Note: the PDK is modified. The flow below ran on IHP SG13G2 with a modified .lib file, in which the cells' delays, pin capacitances and power were randomly rescaled. The results are therefore not those of the original IHP SG13G2. The other PDK files (.lef, .gds, wire RC) are unchanged.

===== src/rtl/arb_pkg.sv =====
// Shared sizes, state type and default hold limit for the round-robin arbiter.
package arb_pkg;

  localparam int unsigned NUM_REQ       = 8;
  localparam int unsigned ID_W          = 3;
  localparam int unsigned MAX_HOLD_DFLT = 16;

  typedef enum logic {
    IDLE = 1'b0,
    BUSY = 1'b1
  } state_e;

endpackage


===== src/rtl/rr_pick.sv =====
// Combinational round-robin picker: first unmasked request at or above i_ptr, wrapping.
module rr_pick
  import arb_pkg::*;
(
  input  logic [NUM_REQ-1:0] i_req,
  input  logic [NUM_REQ-1:0] i_mask,
  input  logic [ID_W-1:0]    i_ptr,
  output logic [NUM_REQ-1:0] o_pick,
  output logic [ID_W-1:0]    o_idx,
  output logic               o_any
);

  logic [NUM_REQ-1:0] w_cand;
  logic [ID_W-1:0]    w_pos;
  logic [ID_W-1:0]    w_idx;
  logic               w_found;

  always_comb begin
    w_cand  = i_req & ~i_mask;
    w_pos   = '0;
    w_idx   = '0;
    w_found = 1'b0;
    for (int unsigned k = 0; k < NUM_REQ; k++) begin
      // ID_W-bit addition wraps 7 -> 0 for free
      w_pos = i_ptr + ID_W'(k);
      if (!w_found && w_cand[w_pos]) begin
        w_found = 1'b1;
        w_idx   = w_pos;
      end
    end
  end

  always_comb begin
    o_pick = '0;
    if (w_found) o_pick[w_idx] = 1'b1;
    o_idx = w_idx;
    o_any = w_found;
  end

endmodule


===== src/rtl/rr_arbiter.sv =====
// Eight-way round-robin arbiter with registered one-hot grant.
// Define ARB_TIMEOUT_EN to force a release after MAX_HOLD busy cycles.
module rr_arbiter
  import arb_pkg::*;
#(
  parameter int unsigned MAX_HOLD = MAX_HOLD_DFLT
) (
  input  logic               clk,
  input  logic               rst,
  input  logic [NUM_REQ-1:0] Req,
  input  logic               Release,
  output logic [NUM_REQ-1:0] Grant,
  output logic [ID_W-1:0]    Out,
  output logic               Valid,
  output logic               Timeout
);

  state_e             r_state, w_state_nxt;
  logic [ID_W-1:0]    r_ptr, w_ptr_nxt;
  logic [NUM_REQ-1:0] r_grant, w_grant_nxt;
  logic [ID_W-1:0]    r_out, w_out_nxt;
  logic               r_valid, w_valid_nxt;
  logic               r_timeout, w_timeout_nxt;

  logic               w_rel_norm, w_forced, w_release_ev;
  logic [NUM_REQ-1:0] w_pick_mask, w_pick;
  logic [ID_W-1:0]    w_pick_ptr, w_pick_idx;
  logic               w_pick_any;

  if (MAX_HOLD < 2 || MAX_HOLD > 255) begin : g_bad_max_hold
  end

  // In BUSY the search starts just past the holder and skips it
  assign w_pick_mask = (r_state == BUSY) ? r_grant : '0;
  assign w_pick_ptr  = (r_state == BUSY) ? r_out + ID_W'(1) : r_ptr;

  rr_pick u_pick (
    .i_req  (Req),
    .i_mask (w_pick_mask),
    .i_ptr  (w_pick_ptr),
    .o_pick (w_pick),
    .o_idx  (w_pick_idx),
    .o_any  (w_pick_any)
  );

  assign w_rel_norm   = Release || !Req[r_out];
  assign w_release_ev = (r_state == BUSY) && (w_rel_norm || w_forced);

`ifdef ARB_TIMEOUT_EN
  logic [7:0] r_hold;

  assign w_forced = (r_state == BUSY) && !w_rel_norm && (r_hold == 8'(MAX_HOLD - 1));

  always_ff @(posedge clk or posedge rst) begin
    if (rst) begin
      r_hold <= '0;
    end else if (w_pick_any && (r_state == IDLE || w_release_ev)) begin
      r_hold <= '0;
    end else if (r_state == BUSY && !w_release_ev) begin
      r_hold <= r_hold + 8'd1;
    end
  end
`else
  assign w_forced = 1'b0;
`endif

  always_ff @(posedge clk or posedge rst) begin
    if (rst) begin
      r_state <= IDLE;
    end else begin
      r_state <= w_state_nxt;
    end
  end

  always_comb begin
    w_state_nxt = r_state;
    unique case (r_state)
      IDLE:    if (w_pick_any) w_state_nxt = BUSY;
      BUSY:    if (w_release_ev && !w_pick_any) w_state_nxt = IDLE;
      default: w_state_nxt = IDLE;
    endcase
  end

  always_comb begin
    w_ptr_nxt     = r_ptr;
    w_grant_nxt   = r_grant;
    w_out_nxt     = r_out;
    w_valid_nxt   = r_valid;
    w_timeout_nxt = w_forced;
    if (w_release_ev) w_ptr_nxt = r_out + ID_W'(1);
    if (r_state == IDLE || w_release_ev) begin
      w_grant_nxt = w_pick;
      w_out_nxt   = w_pick_idx;
      w_valid_nxt = w_pick_any;
    end
  end

  always_ff @(posedge clk or posedge rst) begin
    if (rst) begin
      r_ptr     <= '0;
      r_grant   <= '0;
      r_out     <= '0;
      r_valid   <= 1'b0;
      r_timeout <= 1'b0;
    end else begin
      r_ptr     <= w_ptr_nxt;
      r_grant   <= w_grant_nxt;
      r_out     <= w_out_nxt;
      r_valid   <= w_valid_nxt;
      r_timeout <= w_timeout_nxt;
    end
  end

  assign Grant   = r_grant;
  assign Out     = r_out;
  assign Valid   = r_valid;
  assign Timeout = r_timeout;

endmodule

===== config.mk =====
export PLATFORM = ihp-sg13g2
export DESIGN_NAME = rr_arbiter
export DESIGN_NICKNAME = d
export VERILOG_FILES = /design/src/rtl/arb_pkg.sv /design/src/rtl/rr_pick.sv /design/src/rtl/rr_arbiter.sv
export SDC_FILE = /design/constraint.sdc
export NUM_CORES = 1
export LEC_CHECK = 0
export BUFFER_PORTS_ARGS = -buffer_cell sg13g2_buf_2
export CAP_MARGIN = 0
export CORE_UTILIZATION = 27
export CTS_BUF_LIST = sg13g2_buf_2
export DETAILED_ROUTE_END_ITERATION = 12
export LIB_FILES = /design/modified/sg13g2_stdcell_typ_1p20V_25C.lib
export MAX_ROUTING_LAYER = Metal4
export PLACE_DENSITY_LB_ADDON = 0.1
export SYNTH_ARGS = -nofsm -noshare
export SYNTH_HDL_FRONTEND = slang
export SYNTH_SLANG_ARGS = --single-unit

===== constraint.sdc =====
create_clock -name clk -period 2.9 [get_ports clk]
set_input_delay 0.725 -clock clk [delete_from_list [all_inputs] [get_ports clk]]
set_output_delay 0.725 -clock clk [all_outputs]
set_load 0.01 [all_outputs]

===== ihp-sg13g2_excerpts/config.mk =====
# From ihp-sg13g2/config.mk (excerpt)
# The design's config.mk overrides what is set with ?=.
export DONT_USE_CELLS += \
sg13g2_lgcp_1 \
sg13g2_sighold \
sg13g2_slgcp_1 \
sg13g2_dfrbp_2
export MIN_ROUTING_LAYER    ?= Metal2
export MAX_ROUTING_LAYER    ?= Metal5

===== ihp-sg13g2_excerpts/tech.lef =====
# From ihp-sg13g2/lef/sg13g2_tech.lef (excerpt)
LAYER Metal1
  TYPE ROUTING ;
  DIRECTION HORIZONTAL ;
  PITCH 0.42 ;
  WIDTH 0.16 ;
END Metal1
LAYER Metal2
  TYPE ROUTING ;
  DIRECTION VERTICAL ;
  PITCH 0.48 ;
  WIDTH 0.20 ;
END Metal2
LAYER Metal3
  TYPE ROUTING ;
  DIRECTION HORIZONTAL ;
  PITCH 0.42 ;
  WIDTH 0.20 ;
END Metal3
LAYER Metal4
  TYPE ROUTING ;
  DIRECTION VERTICAL ;
  PITCH 0.48 ;
  WIDTH 0.20 ;
END Metal4
LAYER Metal5
  TYPE ROUTING ;
  DIRECTION HORIZONTAL ;
  PITCH 0.42 ;
  WIDTH 0.20 ;
END Metal5
# From ihp-sg13g2/lef/sg13g2_stdcell.lef (excerpt)
SITE CoreSite
  CLASS CORE ;
  SIZE 0.48 BY 3.78 ;
END CoreSite

===== ihp-sg13g2_excerpts/setRC.tcl =====
# From ihp-sg13g2/setRC.tcl (excerpt)
# Resistance in kohm and capacitance in pF, per um of wire. Final timing uses extracted values instead.
set_layer_rc -layer Metal2 -resistance 2.53519E-03 -capacitance 1.69121E-04
set_layer_rc -layer Metal3 -resistance 1.54329E-03 -capacitance 1.82832E-04
set_layer_rc -layer Metal4 -resistance 6.31424E-04 -capacitance 1.66454E-04
set_layer_rc -layer Metal5 -resistance 6.84051E-04 -capacitance 8.57431E-05
set_wire_rc -signal -resistance 2.07259E-03 -capacitance 1.73072E-04
set_wire_rc -clock -resistance 2.48603E-03 -capacitance 1.44812E-04

===== ihp-sg13g2_excerpts/modified/cells.lib =====
/* Modified .lib (not the original IHP SG13G2 values) */
/* An excerpt, not the whole library; the values are the modified ones that the flow read. It holds,
   for a selection of cell families, the type with the most total area after synthesis of the first
   run. Some cells of the worst setup path after synthesis of the first run are included. Some of
   that path's arcs have their delay table, with only the index points near the path's slews and
   loads. Of an arc's conditions, only those that set its delay on the path are kept. The other
   tables are samples, cut to their first index points. Other cells, attributes and tables are
   omitted. */
/* /design/modified/sg13g2_stdcell_typ_1p20V_25C.lib (modified) */
library (sg13g2_stdcell_typ_1p20V_25C) {
  delay_model : table_lookup;
  capacitive_load_unit (1,pf);
  leakage_power_unit : "1pW";
  time_unit : "1ns";
  voltage_unit : "1V";
  input_threshold_pct_fall : 50;
  input_threshold_pct_rise : 50;
  nom_voltage : 1.2;
  output_threshold_pct_fall : 50;
  output_threshold_pct_rise : 50;
  slew_lower_threshold_pct_fall : 20;
  slew_lower_threshold_pct_rise : 20;
  slew_upper_threshold_pct_fall : 80;
  slew_upper_threshold_pct_rise : 80;
  power_lut_template (POWER_7x7ds1) {
    variable_1 : input_transition_time;
    variable_2 : total_output_net_capacitance;
  }
  lu_table_template (TIMING_DELAY_7x7ds1) {
    variable_1 : input_net_transition;
    variable_2 : total_output_net_capacitance;
  }
  power_lut_template (passive_POWER_7x1ds1) {
    variable_1 : input_transition_time;
  }
  cell (sg13g2_a21o_1) {
    area : 12.7008;
    pin (X) {
      direction : "output";
      function : "((A1*A2)+B1)";
      timing () {
        related_pin : "B1";
        timing_sense : positive_unate;
        timing_type : combinational;
        when : "(A1 * !A2)";
        cell_fall (TIMING_DELAY_7x7ds1) {
          index_1 ("0.0186, 0.0966");
          index_2 ("0.001, 0.0234");
          values ( \
            "0.0928444, 0.159396", \
            "0.126227, 0.193161" \
          );
        }
      }
    }
    pin (A1) {
      direction : "input";
      capacitance : 0.00315239;
    }
    pin (A2) {
      direction : "input";
      capacitance : 0.00325651;
    }
    pin (B1) {
      direction : "input";
      capacitance : 0.00305269;
    }
  }
  cell (sg13g2_a221oi_1) {
    area : 14.5152;
    cell_leakage_power : 157.856;
    pin (Y) {
      direction : "output";
      function : "!((A1*A2)+(B1*B2)+C1)";
      timing () {
        related_pin : "A2";
        timing_sense : negative_unate;
        timing_type : combinational;
        when : "(A1 * !B1 * !B2 * !C1)";
        cell_fall (TIMING_DELAY_7x7ds1) {
          index_1 ("0.0186, 0.0966");
          index_2 ("0.001, 0.0234");
          values ( \
            "0.0568587, 0.159974", \
            "0.0910452, 0.198441" \
          );
        }
      }
      internal_power () {
        related_pin : "C1";
        rise_power (POWER_7x7ds1) {
          index_1 ("0.0186, 0.0966");
          index_2 ("0.001, 0.0234, 0.039");
          values ( \
            "0.00303526, 0.00328974, 0.00329059", \
            "0.00291856, 0.0030951, 0.00312327" \
          );
        }
      }
    }
    pin (A1) {
      direction : "input";
      capacitance : 0.0034412;
    }
    pin (A2) {
      direction : "input";
      capacitance : 0.00348287;
    }
    pin (B1) {
      direction : "input";
      capacitance : 0.00339245;
    }
    pin (B2) {
      direction : "input";
      capacitance : 0.00350388;
    }
    pin (C1) {
      direction : "input";
      capacitance : 0.00331284;
    }
  }
  cell (sg13g2_and2_1) {
    area : 9.072;
    cell_leakage_power : 166.508;
    pin (X) {
      direction : "output";
      function : "(A*B)";
      timing () {
        related_pin : "A";
        timing_sense : positive_unate;
        timing_type : combinational;
        cell_rise (TIMING_DELAY_7x7ds1) {
          index_1 ("0.0186, 0.0966, 0.174");
          index_2 ("0.001, 0.0234");
          values ( \
            "0.0377896, 0.0769967", \
            "0.0561377, 0.0958996", \
            "0.0681783, 0.108411" \
          );
        }
      }
    }
    pin (A) {
      direction : "input";
      capacitance : 0.00335618;
    }
    pin (B) {
      direction : "input";
      capacitance : 0.00334768;
    }
  }
  cell (sg13g2_buf_1) {
    area : 7.2576;
    cell_leakage_power : 136.793;
    pin (X) {
      direction : "output";
      function : "A";
    }
    pin (A) {
      direction : "input";
      capacitance : 0.00321401;
    }
  }
  cell (sg13g2_buf_4) {
    area : 14.5152;
    pin (X) {
      direction : "output";
      function : "A";
      timing () {
        related_pin : "A";
        timing_sense : positive_unate;
        timing_type : combinational;
        cell_rise (TIMING_DELAY_7x7ds1) {
          index_1 ("0.0186, 0.0966, 0.174, 0.3294");
          index_2 ("0.001, 0.0936, 0.156");
          values ( \
            "0.0609419, 0.125966, 0.163825", \
            "0.0968033, 0.162844, 0.200506", \
            "0.122179, 0.190347, 0.227864", \
            "0.159974, 0.232756, 0.269324" \
          );
        }
      }
    }
    pin (A) {
      direction : "input";
      capacitance : 0.00525705;
    }
  }
  cell (sg13g2_dfrbpq_1) {
    area : 48.9888;
    cell_leakage_power : 515.621;
    pin (Q) {
      direction : "output";
      function : "IQ";
      timing () {
        related_pin : "CLK";
        timing_sense : non_unate;
        timing_type : rising_edge;
        cell_rise (TIMING_DELAY_7x7ds1) {
          index_1 ("0.0186, 0.0966");
          index_2 ("0.001, 0.0234, 0.039");
          values ( \
            "0.128176, 0.181676, 0.217195", \
            "0.158984, 0.212956, 0.24857" \
          );
        }
      }
    }
    pin (CLK) {
      direction : "input";
      capacitance : 0.00407143;
      internal_power () {
        rise_power (passive_POWER_7x1ds1) {
          index_1 ("0.0186, 0.0966");
          values ( \
            "0.00662808, 0.0063963" \
          );
        }
      }
    }
    pin (D) {
      direction : "input";
      capacitance : 0.00208684;
    }
    pin (RESET_B) {
      direction : "input";
      capacitance : 0.00747739;
    }
    ff (IQ,IQN) {
      clear : "RESET_B'";
      clocked_on : "CLK";
      next_state : "D";
    }
  }
  cell (sg13g2_inv_1) {
    area : 5.4432;
    cell_leakage_power : 102.695;
    pin (Y) {
      direction : "output";
      function : "!(A)";
      timing () {
        related_pin : "A";
        timing_sense : negative_unate;
        timing_type : combinational;
        cell_rise (TIMING_DELAY_7x7ds1) {
          index_1 ("0.0186, 0.0966");
          index_2 ("0.001, 0.0234");
          values ( \
            "0.0129558, 0.053485", \
            "0.025095, 0.0802488" \
          );
        }
      }
    }
    pin (A) {
      direction : "input";
      capacitance : 0.00372769;
    }
  }
  cell (sg13g2_mux2_1) {
    area : 18.144;
    cell_leakage_power : 379.362;
    pin (X) {
      direction : "output";
      function : "(!S*A0)+(S*A1)";
      internal_power () {
        related_pin : "S";
        rise_power (POWER_7x7ds1) {
          index_1 ("0.0186, 0.0966, 0.174");
          index_2 ("0.001, 0.0234, 0.039");
          values ( \
            "0.00635374, 0.00662016, 0.00663941", \
            "0.0062898, 0.00654271, 0.00658359", \
            "0.00626796, 0.00647131, 0.00651443" \
          );
        }
      }
    }
    pin (A0) {
      direction : "input";
      capacitance : 0.00383716;
    }
    pin (A1) {
      direction : "input";
      capacitance : 0.00398076;
    }
    pin (S) {
      direction : "input";
      capacitance : 0.00696943;
    }
  }
  cell (sg13g2_mux4_1) {
    area : 38.1024;
    pin (X) {
      direction : "output";
      function : "(A0*(!S0*!S1))+(A1*(S0*!S1))+(A2*(!S0*S1))+(A3*(S0*S1))";
      timing () {
        related_pin : "A2";
        timing_sense : positive_unate;
        timing_type : combinational;
        cell_fall (TIMING_DELAY_7x7ds1) {
          index_1 ("0.0186, 0.0966, 0.174");
          index_2 ("0.001, 0.0234");
          values ( \
            "0.174981, 0.258461", \
            "0.207884, 0.291376", \
            "0.233951, 0.317653" \
          );
        }
      }
    }
    pin (A0) {
      direction : "input";
      capacitance : 0.00383971;
    }
    pin (A1) {
      direction : "input";
      capacitance : 0.00380844;
    }
    pin (A2) {
      direction : "input";
      capacitance : 0.00383785;
    }
    pin (A3) {
      direction : "input";
      capacitance : 0.00392308;
    }
    pin (S0) {
      direction : "input";
      capacitance : 0.0113833;
    }
    pin (S1) {
      direction : "input";
      capacitance : 0.00692491;
    }
  }
  cell (sg13g2_nand2_1) {
    area : 7.2576;
    cell_leakage_power : 173.053;
    pin (Y) {
      direction : "output";
      function : "!(A*B)";
    }
    pin (A) {
      direction : "input";
      capacitance : 0.00279935;
    }
    pin (B) {
      direction : "input";
      capacitance : 0.00288878;
    }
  }
  cell (sg13g2_nand3_1) {
    area : 9.072;
    pin (Y) {
      direction : "output";
      function : "!(A*B*C)";
      timing () {
        related_pin : "C";
        timing_sense : negative_unate;
        timing_type : combinational;
        cell_fall (TIMING_DELAY_7x7ds1) {
          index_1 ("0.0186, 0.0966");
          index_2 ("0.001, 0.0234");
          values ( \
            "0.0314331, 0.105882", \
            "0.0455911, 0.12307" \
          );
        }
      }
    }
    pin (A) {
      direction : "input";
      capacitance : 0.00279338;
    }
    pin (B) {
      direction : "input";
      capacitance : 0.00291921;
    }
    pin (C) {
      direction : "input";
      capacitance : 0.00288979;
    }
  }
  cell (sg13g2_nor2_1) {
    area : 7.2576;
    cell_leakage_power : 82.0943;
    pin (Y) {
      direction : "output";
      function : "!(A+B)";
    }
    pin (A) {
      direction : "input";
      capacitance : 0.00443939;
    }
    pin (B) {
      direction : "input";
      capacitance : 0.00426183;
    }
  }
  cell (sg13g2_nor2b_1) {
    area : 9.072;
    pin (Y) {
      direction : "output";
      function : "!(A+!B_N)";
      timing () {
        related_pin : "B_N";
        timing_sense : positive_unate;
        timing_type : combinational;
        cell_rise (TIMING_DELAY_7x7ds1) {
          index_1 ("0.0966, 0.174, 0.3294");
          index_2 ("0.001, 0.0234");
          values ( \
            "0.0927775, 0.208547", \
            "0.11175, 0.227679", \
            "0.138741, 0.25537" \
          );
        }
      }
    }
    pin (A) {
      direction : "input";
      capacitance : 0.00426828;
    }
    pin (B_N) {
      direction : "input";
      capacitance : 0.00330826;
    }
  }
  cell (sg13g2_nor3_1) {
    area : 9.072;
    pin (Y) {
      direction : "output";
      function : "!(A+B+C)";
      timing () {
        related_pin : "C";
        timing_sense : negative_unate;
        timing_type : combinational;
        cell_rise (TIMING_DELAY_7x7ds1) {
          index_1 ("0.0186, 0.0966");
          index_2 ("0.001, 0.0234");
          values ( \
            "0.0483736, 0.225195", \
            "0.0703366, 0.251082" \
          );
        }
      }
    }
    pin (A) {
      direction : "input";
      capacitance : 0.00439603;
    }
    pin (B) {
      direction : "input";
      capacitance : 0.0044125;
    }
    pin (C) {
      direction : "input";
      capacitance : 0.00423219;
    }
  }
  cell (sg13g2_o21ai_1) {
    area : 9.072;
    cell_leakage_power : 176.03;
    pin (Y) {
      direction : "output";
      function : "!((A1+A2)*B1)";
      timing () {
        related_pin : "A1";
        timing_sense : negative_unate;
        timing_type : combinational;
        cell_rise (TIMING_DELAY_7x7ds1) {
          index_1 ("0.0186, 0.0966");
          index_2 ("0.001, 0.0234, 0.039");
          values ( \
            "0.0661731, 0.221391, 0.327674", \
            "0.0943948, 0.253472, 0.360035" \
          );
        }
      }
    }
    pin (A1) {
      direction : "input";
      capacitance : 0.00421444;
    }
    pin (A2) {
      direction : "input";
      capacitance : 0.00417575;
    }
    pin (B1) {
      direction : "input";
      capacitance : 0.00401204;
    }
  }
  cell (sg13g2_or2_1) {
    area : 9.072;
    cell_leakage_power : 251.62;
    pin (X) {
      direction : "output";
      function : "(A+B)";
      timing () {
        related_pin : "A";
        timing_sense : positive_unate;
        timing_type : combinational;
        cell_rise (TIMING_DELAY_7x7ds1) {
          index_1 ("0.0186, 0.0966");
          index_2 ("0.001, 0.0234");
          values ( \
            "0.0360747, 0.0782982", \
            "0.0598595, 0.102418" \
          );
        }
      }
    }
    pin (A) {
      direction : "input";
      capacitance : 0.00288844;
    }
    pin (B) {
      direction : "input";
      capacitance : 0.00268763;
    }
  }
  cell (sg13g2_tielo) {
    area : 7.2576;
    cell_leakage_power : 108.176;
    pin (L_LO) {
      direction : "output";
      function : "0";
    }
  }
  cell (sg13g2_xnor2_1) {
    area : 14.5152;
    cell_leakage_power : 264.883;
    pin (Y) {
      direction : "output";
      function : "!(A^B)";
      timing () {
        related_pin : "A";
        timing_sense : non_unate;
        timing_type : combinational;
        cell_rise (TIMING_DELAY_7x7ds1) {
          index_1 ("0.0186, 0.0966, 0.174");
          index_2 ("0.001, 0.0234");
          values ( \
            "0.0337256, 0.115577", \
            "0.0508014, 0.135521", \
            "0.0614093, 0.152748" \
          );
        }
      }
    }
    pin (A) {
      direction : "input";
      capacitance : 0.00579044;
    }
    pin (B) {
      direction : "input";
      capacitance : 0.00524096;
    }
  }
}

The following results are with the modified .lib, not the original.
Cells and area after synthesis of the first run, for the excerpt's cell types --
Cells by type:
- dfrbpq_1 | count 16, total area 783.8 um^2
- mux2_1 | count 17, total area 308.4 um^2
- a221oi_1 | count 14, total area 203.2 um^2
- mux4_1 | count 5, total area 190.5 um^2
- o21ai_1 | count 19, total area 172.4 um^2
- nand2_1 | count 22, total area 159.7 um^2
- a21o_1 | count 11, total area 139.7 um^2
- nor2_1 | count 17, total area 123.4 um^2
- and2_1 | count 13, total area 117.9 um^2
- nor3_1 | count 9, total area 81.6 um^2
- or2_1 | count 8, total area 72.6 um^2
- buf_1 | count 9, total area 65.3 um^2
- nand3_1 | count 5, total area 45.4 um^2
- inv_1 | count 8, total area 43.5 um^2
- xnor2_1 | count 3, total area 43.5 um^2
- buf_4 | count 2, total area 29.0 um^2
- nor2b_1 | count 1, total area 9.1 um^2
- tielo | count 1, total area 7.3 um^2
- other types (12) | count 64, total area 714.6 um^2
- all cells | count 244, total area 3311.0 um^2

Cell delays on the worst setup path before layout of the first run --
Ideal clock, no wire load.
Launch: kind input to register, arrival at the input port 0.7250 ns
Arc by arc:
- mux2_1 | arc A0 to X, edge in and out fall to fall, input transition 0.0000 ns, load 0.0028 pF, arc delay 0.0984 ns
- nand2_1 | arc B to Y, edge in and out fall to rise, input transition 0.0352 ns, load 0.0064 pF, arc delay 0.0265 ns
- nand3_1 | arc C to Y, edge in and out rise to fall, input transition 0.0275 ns, load 0.0113 pF, arc delay 0.0676 ns
- mux4_1 | arc A2 to X, edge in and out fall to fall, input transition 0.0646 ns, load 0.0147 pF, arc delay 0.2454 ns
- nor3_1 | arc C to Y, edge in and out fall to rise, input transition 0.0775 ns, load 0.0108 pF, arc delay 0.1440 ns
- nor2b_1 | arc B_N to Y, edge in and out rise to rise, input transition 0.1571 ns, load 0.0107 pF, arc delay 0.1578 ns
- a221oi_1 | arc A2 to Y, edge in and out rise to fall, input transition 0.0940 ns, load 0.0030 pF, arc delay 0.0994 ns
- a21o_1 | arc B1 to X, edge in and out fall to fall, input transition 0.0759 ns, load 0.0032 pF, arc delay 0.1240 ns
- a221oi_1 | arc C1 to Y, edge in and out fall to rise, input transition 0.0298 ns, load 0.0055 pF, arc delay 0.1014 ns
- buf_4 | arc A to X, edge in and out rise to rise, input transition 0.1456 ns, load 0.0338 pF, arc delay 0.1367 ns
- a21o_1 | arc A1 to X, edge in and out rise to rise, input transition 0.0472 ns, load 0.0021 pF, arc delay 0.1002 ns
End of the path: data arrival time 2.0264 ns, required time 2.8035 ns, slack 0.7771 ns

The following results are with the modified .lib, not the original.
==> results of run 1 <==
[flip-flops by register name, indices dropped and copies added, names as in the netlist]
name	count
Grant	8
Out	3
r_state	1
Valid	1
r_ptr	3
[cells by family (layout without fill, tap and decap cells)]
family          Yosys count  count (layout)  share of synthesized area, %
simple gates            111             111                          30.5
compound gates           70              70                          23.3
mux                      22              22                          15.1
buf+inv                  20              57                          5.53
flops                    16              16                          23.7
xor+xnor                  4               4                          1.75
other cells               1               1                         0.219
[layout make-up]
| cell class | instances | area (sq um) |
|---|---|---|
| clock buffers | 5 | 45.4 |
| flip-flops and latches | 16 | 784 |
| inverters | 8 | 43.5 |
| repair buffers | 44 | 365 |
| fillers | 828 | 8100 |
| multi-input cells | 207 | 2340 |
| tie cells | 1 | 7.26 |
[synthesized netlist by cell type]
library cell   n
a21o_1        11
a21o_2         1
a21oi_1       17
a221oi_1      14
a22oi_1        8
and2_1        13
and3_1         4
and4_1         3
buf_1          9
buf_16         1
buf_4          2
dfrbpq_1      16
inv_1          8
mux2_1        17
mux4_1         5
nand2_1       22
nand2b_1      14
nand3_1        5
nand3b_1       7
nand4_1        2
nor2_1        17
nor2b_1        1
nor3_1         9
nor4_1         5
o21ai_1       19
or2_1          8
or3_1          1
tielo          1
xnor2_1        3
xor2_1         1
[stage by stage]
stage	std cells	hold slack, ps	util [%]	instance area [sq um]
3_3_place_gp	276	251	30.3	3540
2_1_floorplan	244	242	-	3310
5_1_grt	281	292	30.7	3580
3_5_place_dp	276	253	30.3	3540
6_report	281	260	30.7	3580
4_1_cts	281	264	30.7	3580
[final timing paths]
kind	from	to	cells after the start
setup reg to reg	Out[0]	Grant[6]	13
min in group asynchronous	rst	Grant[0]	2
max in group asynchronous	rst	Grant[6]	3
hold reg to reg	Grant[4]	Grant[4]	2
setup / recovery	Out[0]	Grant[6]	13
hold / removal	Grant[4]	Grant[4]	2
[critical path: stages (launching register included)]
cell and delay, ps:
dfrbpq_1 260, xnor2_1 150, buf_1 200, o21ai_1 160, a221oi_1 320, inv_1 50
a221oi_1 280, a21o_2 210, a221oi_1 80, a21o_1 130, a221oi_1 90, buf_1 160
buf_1 140, a21o_1 130
[metal layers]
| layer | track usage, % | up-vias | wire length (um) |
|---|---|---|---|
| Metal5 | - | - | 0 |
| Metal4 | 0.130 | 0 | 362 |
| Metal3 | 8.26 | 60 | 3610 |
| Metal2 | 14.5 | 897 | 4400 |
| Metal1 | - | 991 | - |
==> run_results.csv, run 1 <==
group,metric,value,unit
yosys,seq_area_frac_synth,23.7,%
yosys,synth_cell_type_count,30,
finish,layout_commonest_cell,"buf_2",
yosys,synth_seq_cells,16,
timing,relSlewSlack,77.1,%
setup_path,cp-start-kind,"flip-flop",
timing,final.period_utilization,84.6,%
die,core,11700,sq um
flow_run,drv_cap,0,
setup_path,arrival,2530,ps
route,postRouteAntennaNets,0,
global_route,grt_remaining_overflow,0,
timing,hold_violations,0,
yosys,synth_top_cell_by_area,"dfrbpq_1",
clock_tree,clock_latency,170,ps
die,die_w,146,um
die,num_rows,28,
die,die_y,146,um
yosys,syn_nets,255,
outcome,outcome,"finished clean",
clock_tree,cts_htree_levels,2,
route,vias,1948,
placement,gp_congestion,0.603,
global_route,grt_max_degree,9,
timing,setup_viol_count_final,0,
timing,setup_ws,448,ps
clock_tree,clk_pin_slew,60,ps
finish,n_antenna_cell,0,
timing,drv_fanout,0,
global_route,antenna_found_initial,0,
yosys,avgSynthCellArea,13.6,sq um
placement,dpl.hpwl,7070,um
placement,io_buffers,22,
route,wirelength,8370,um
die,start_util,28.3,%
timing,slew_violations,0,
yosys,syn_area,3310,sq um
global_route,grt_usage,7.71,%
yosys,synth_top_area_share,23.7,%
clock_tree,numCtsBuffers,5,
global_route,first_global_vias,2061,
finish,fin_nets,294,
route,wl_per_cell,29.8,um
route,viasPerCell,6.93,
timing,tightest_slew,574,ps
die,pin_count,24,
finish,drive_above_1_share,11.0,%
global_route,grt_pass1_wl,13500,um
die,nWellTaps,0,
clock_tree,cts_tree,"done",
die,die_area,21200,sq um
clock_tree,clock_path_buffers,2,
timing,skew,5.73,ps
timing,rsz0062_at_grt,"false",
hold_path,hold_class,"flip-flop to flip-flop",
setup_path,rrSetupSlack,450,ps
clock_tree,clock-sinks,16,
timing,setup_tns,0,ps
setup_path,cp-end-kind,"flip-flop",
clock_tree,cts_resized,0,
yosys,synth-warning-count,1,
route,drcViolationCount,0,
finish,mostFrequentLayoutCells,"buf_2 (30), nand2_1 (22), o21ai_1 (19), buf_1 (19)",
setup_path,crit_fanout,7,
placement,pre_cts_ws,370,ps
yosys,syn_inst,244,
timing,fmax,408,MHz
clock_tree,cts_hold_buf,0,
setup_path,cp.required,2980,ps
finish,area_growth,8.16,%
yosys,synthTopCellsByArea,"dfrbpq_1 (24%), mux2_1 (9.3%), a221oi_1 (6.1%)",
route,firstDrtPassIters,4,
clock_tree,root_buffer,"buf_2",
timing,min_period,2450,ps
clock_tree,postCtsSetupRepairBufs,0,
route,dr.first_iter.drc_count,100,
setup_path,setup.worst_path.class,"flip-flop to flip-flop",
Power of run 1 is left out: the tool's default activity adds up to more than one toggle a clock period on the data nets, which glitch-free logic cannot reach.
==> run 2, diff against run 1 <==
==> constraint.sdc (replaced) <==
create_clock -name clk -period 2.3 [get_ports clk]
set_input_delay 0.575 -clock clk [delete_from_list [all_inputs] [get_ports clk]]
set_output_delay 0.575 -clock clk [all_outputs]
set_load 0.01 [all_outputs]
The following results are with the modified .lib, not the original.
==> run_results.csv, run 2 (synthesis gave the netlist of run 1 again) <==
group,metric,value,unit
outcome,outcome,"finished clean",
global_route,grt_remaining_overflow,0,
route,wirelength,8740,um
timing,relSlewSlack,89.1,%
clock_tree,cts_hold_buf,0,
global_route,antenna_found_initial,0,
finish,mostFrequentLayoutCells,"buf_2 (39), buf_1 (29), nand2_1 (22)",
timing,fmax,466,MHz
die,core,11700,sq um
clock_tree,cts_htree_levels,2,
clock_tree,cts_tree,"done",
hold_path,worstHoldPathCells,2,
hold_path,hold_class,"flip-flop to flip-flop",
setup_path,arrival,2230,ps
timing,setup_tns,0,ps
route,wl_per_cell,29.1,um
route,vias,2033,
finish,area_growth,13.4,%
die,die_y,146,um
timing,final.period_utilization,93.3,%
setup_path,cp.required,2380,ps
die,start_util,28.3,%
clock_tree,clock_path_buffers,2,
global_route,grt_usage,7.97,%
timing,drv_fanout,0,
timing,hold_violations,0,
finish,fillers,825,
clock_tree,root_buffer,"buf_2",
die,die_area,21200,sq um
clock_tree,clk_pin_slew,60,ps
route,postRouteAntennaNets,0,
finish,n_antenna_cell,0,
timing,slew_violations,0,
finish,largest_register_ffs,8,
setup_path,r2r-start,"Out[0]",
route,firstDrtPassIters,4,
finish,layout_commonest_cell,"buf_2",
global_route,grt_max_degree,9,
die,pin_count,24,
hold_path,min_to,"Grant[0]",
global_route,first_global_vias,2141,
finish,drive_above_1_share,14.7,%
finish,fin_nets,313,
timing,setup_viol_count_final,0,
setup_path,reg2reg_to,"Grant[0]",
setup_path,crit_fanout,8,
placement,gp_congestion,0.619,
setup_path,critPathLaunch,"Out[0]",
route,viasPerCell,6.78,
die,nWellTaps,0,
finish,multi_input_area,2360,sq um
timing,skew,4.32,ps
hold_path,hp-start,"Grant[0]",
route,dr.first_iter.drc_count,118,
clock_tree,clock_latency,170,ps
clock_tree,numCtsBuffers,5,
global_route,grt_pass1_wl,13800,um
timing,rsz0062_at_grt,"false",
finish,seq_area,784,sq um
clock_tree,clock-sinks,16,
setup_path,r2r_cells,13,
setup_path,setup.worst_path.class,"flip-flop to flip-flop",
setup_path,cp-end-kind,"flip-flop",
placement,dpl.hpwl,7260,um
die,die_w,146,um
setup_path,rrSetupSlack,150,ps
timing,tightest_slew,274,ps
die,num_rows,28,
flow_run,drv_cap,0,
timing,min_period,2150,ps
placement,io_buffers,22,
route,drcViolationCount,0,
setup_path,cp-start-kind,"flip-flop",
run 2: timing repair:
item	in CTS	in global routing
setup buffers	0	9
gates resized for setup	0	7
hold endpoints to repair	0	0
endpoints found under the setup margin	0	9
run 2: cell type report:
type	count	area share, %
tie cells	1	0.193
multi-input cells	207	62.7
repair buffers	63	13.8
flip-flops and latches	16	20.9
clock buffers	5	1.21
inverters	8	1.16
run 2: worst max-delay path, cell delays in order (launching register included):
cell,delay [ps]
dfrbpq_1,220
buf_2,150
and2_1,80
mux2_2,230
nand2_1,110
mux4_1,270
a221oi_1,160
a21o_2,200
a221oi_1,90
a21o_1,140
a221oi_1,100
buf_2,150
buf_1,90
o21ai_1,60
run 2: worst max path at each step:
stage	to
after floorplan	Grant[2]
after global placement	Grant[0]
after detailed placement	Grant[1]
after CTS	Grant[1]
after global routing	Grant[0]
final	Grant[0]
run 2: per-layer routing:
metal	global-route usage, %	up-vias	share of wire (%)	wire length [um]
Metal5	-	-	0	0
Metal4	0	0	2.7	236
Metal3	9.02	42	45	3950
Metal2	14.5	960	52	4550
Metal1	-	1031	-	-
run 2: through the flow:
stage	setup slack (ps)	cells	util [%]	instance area, sq um	hold slack [ps]
after floorplan	327	244	-	3310	242
after global placement	45.0	286	30.9	3620	248
after global routing	6.54	300	32.1	3750	282
final	153	300	32.1	3750	258
after detailed placement	90.5	286	30.9	3620	243
after CTS	84.3	291	31.3	3660	256
Power of run 2 is left out for the same reason.
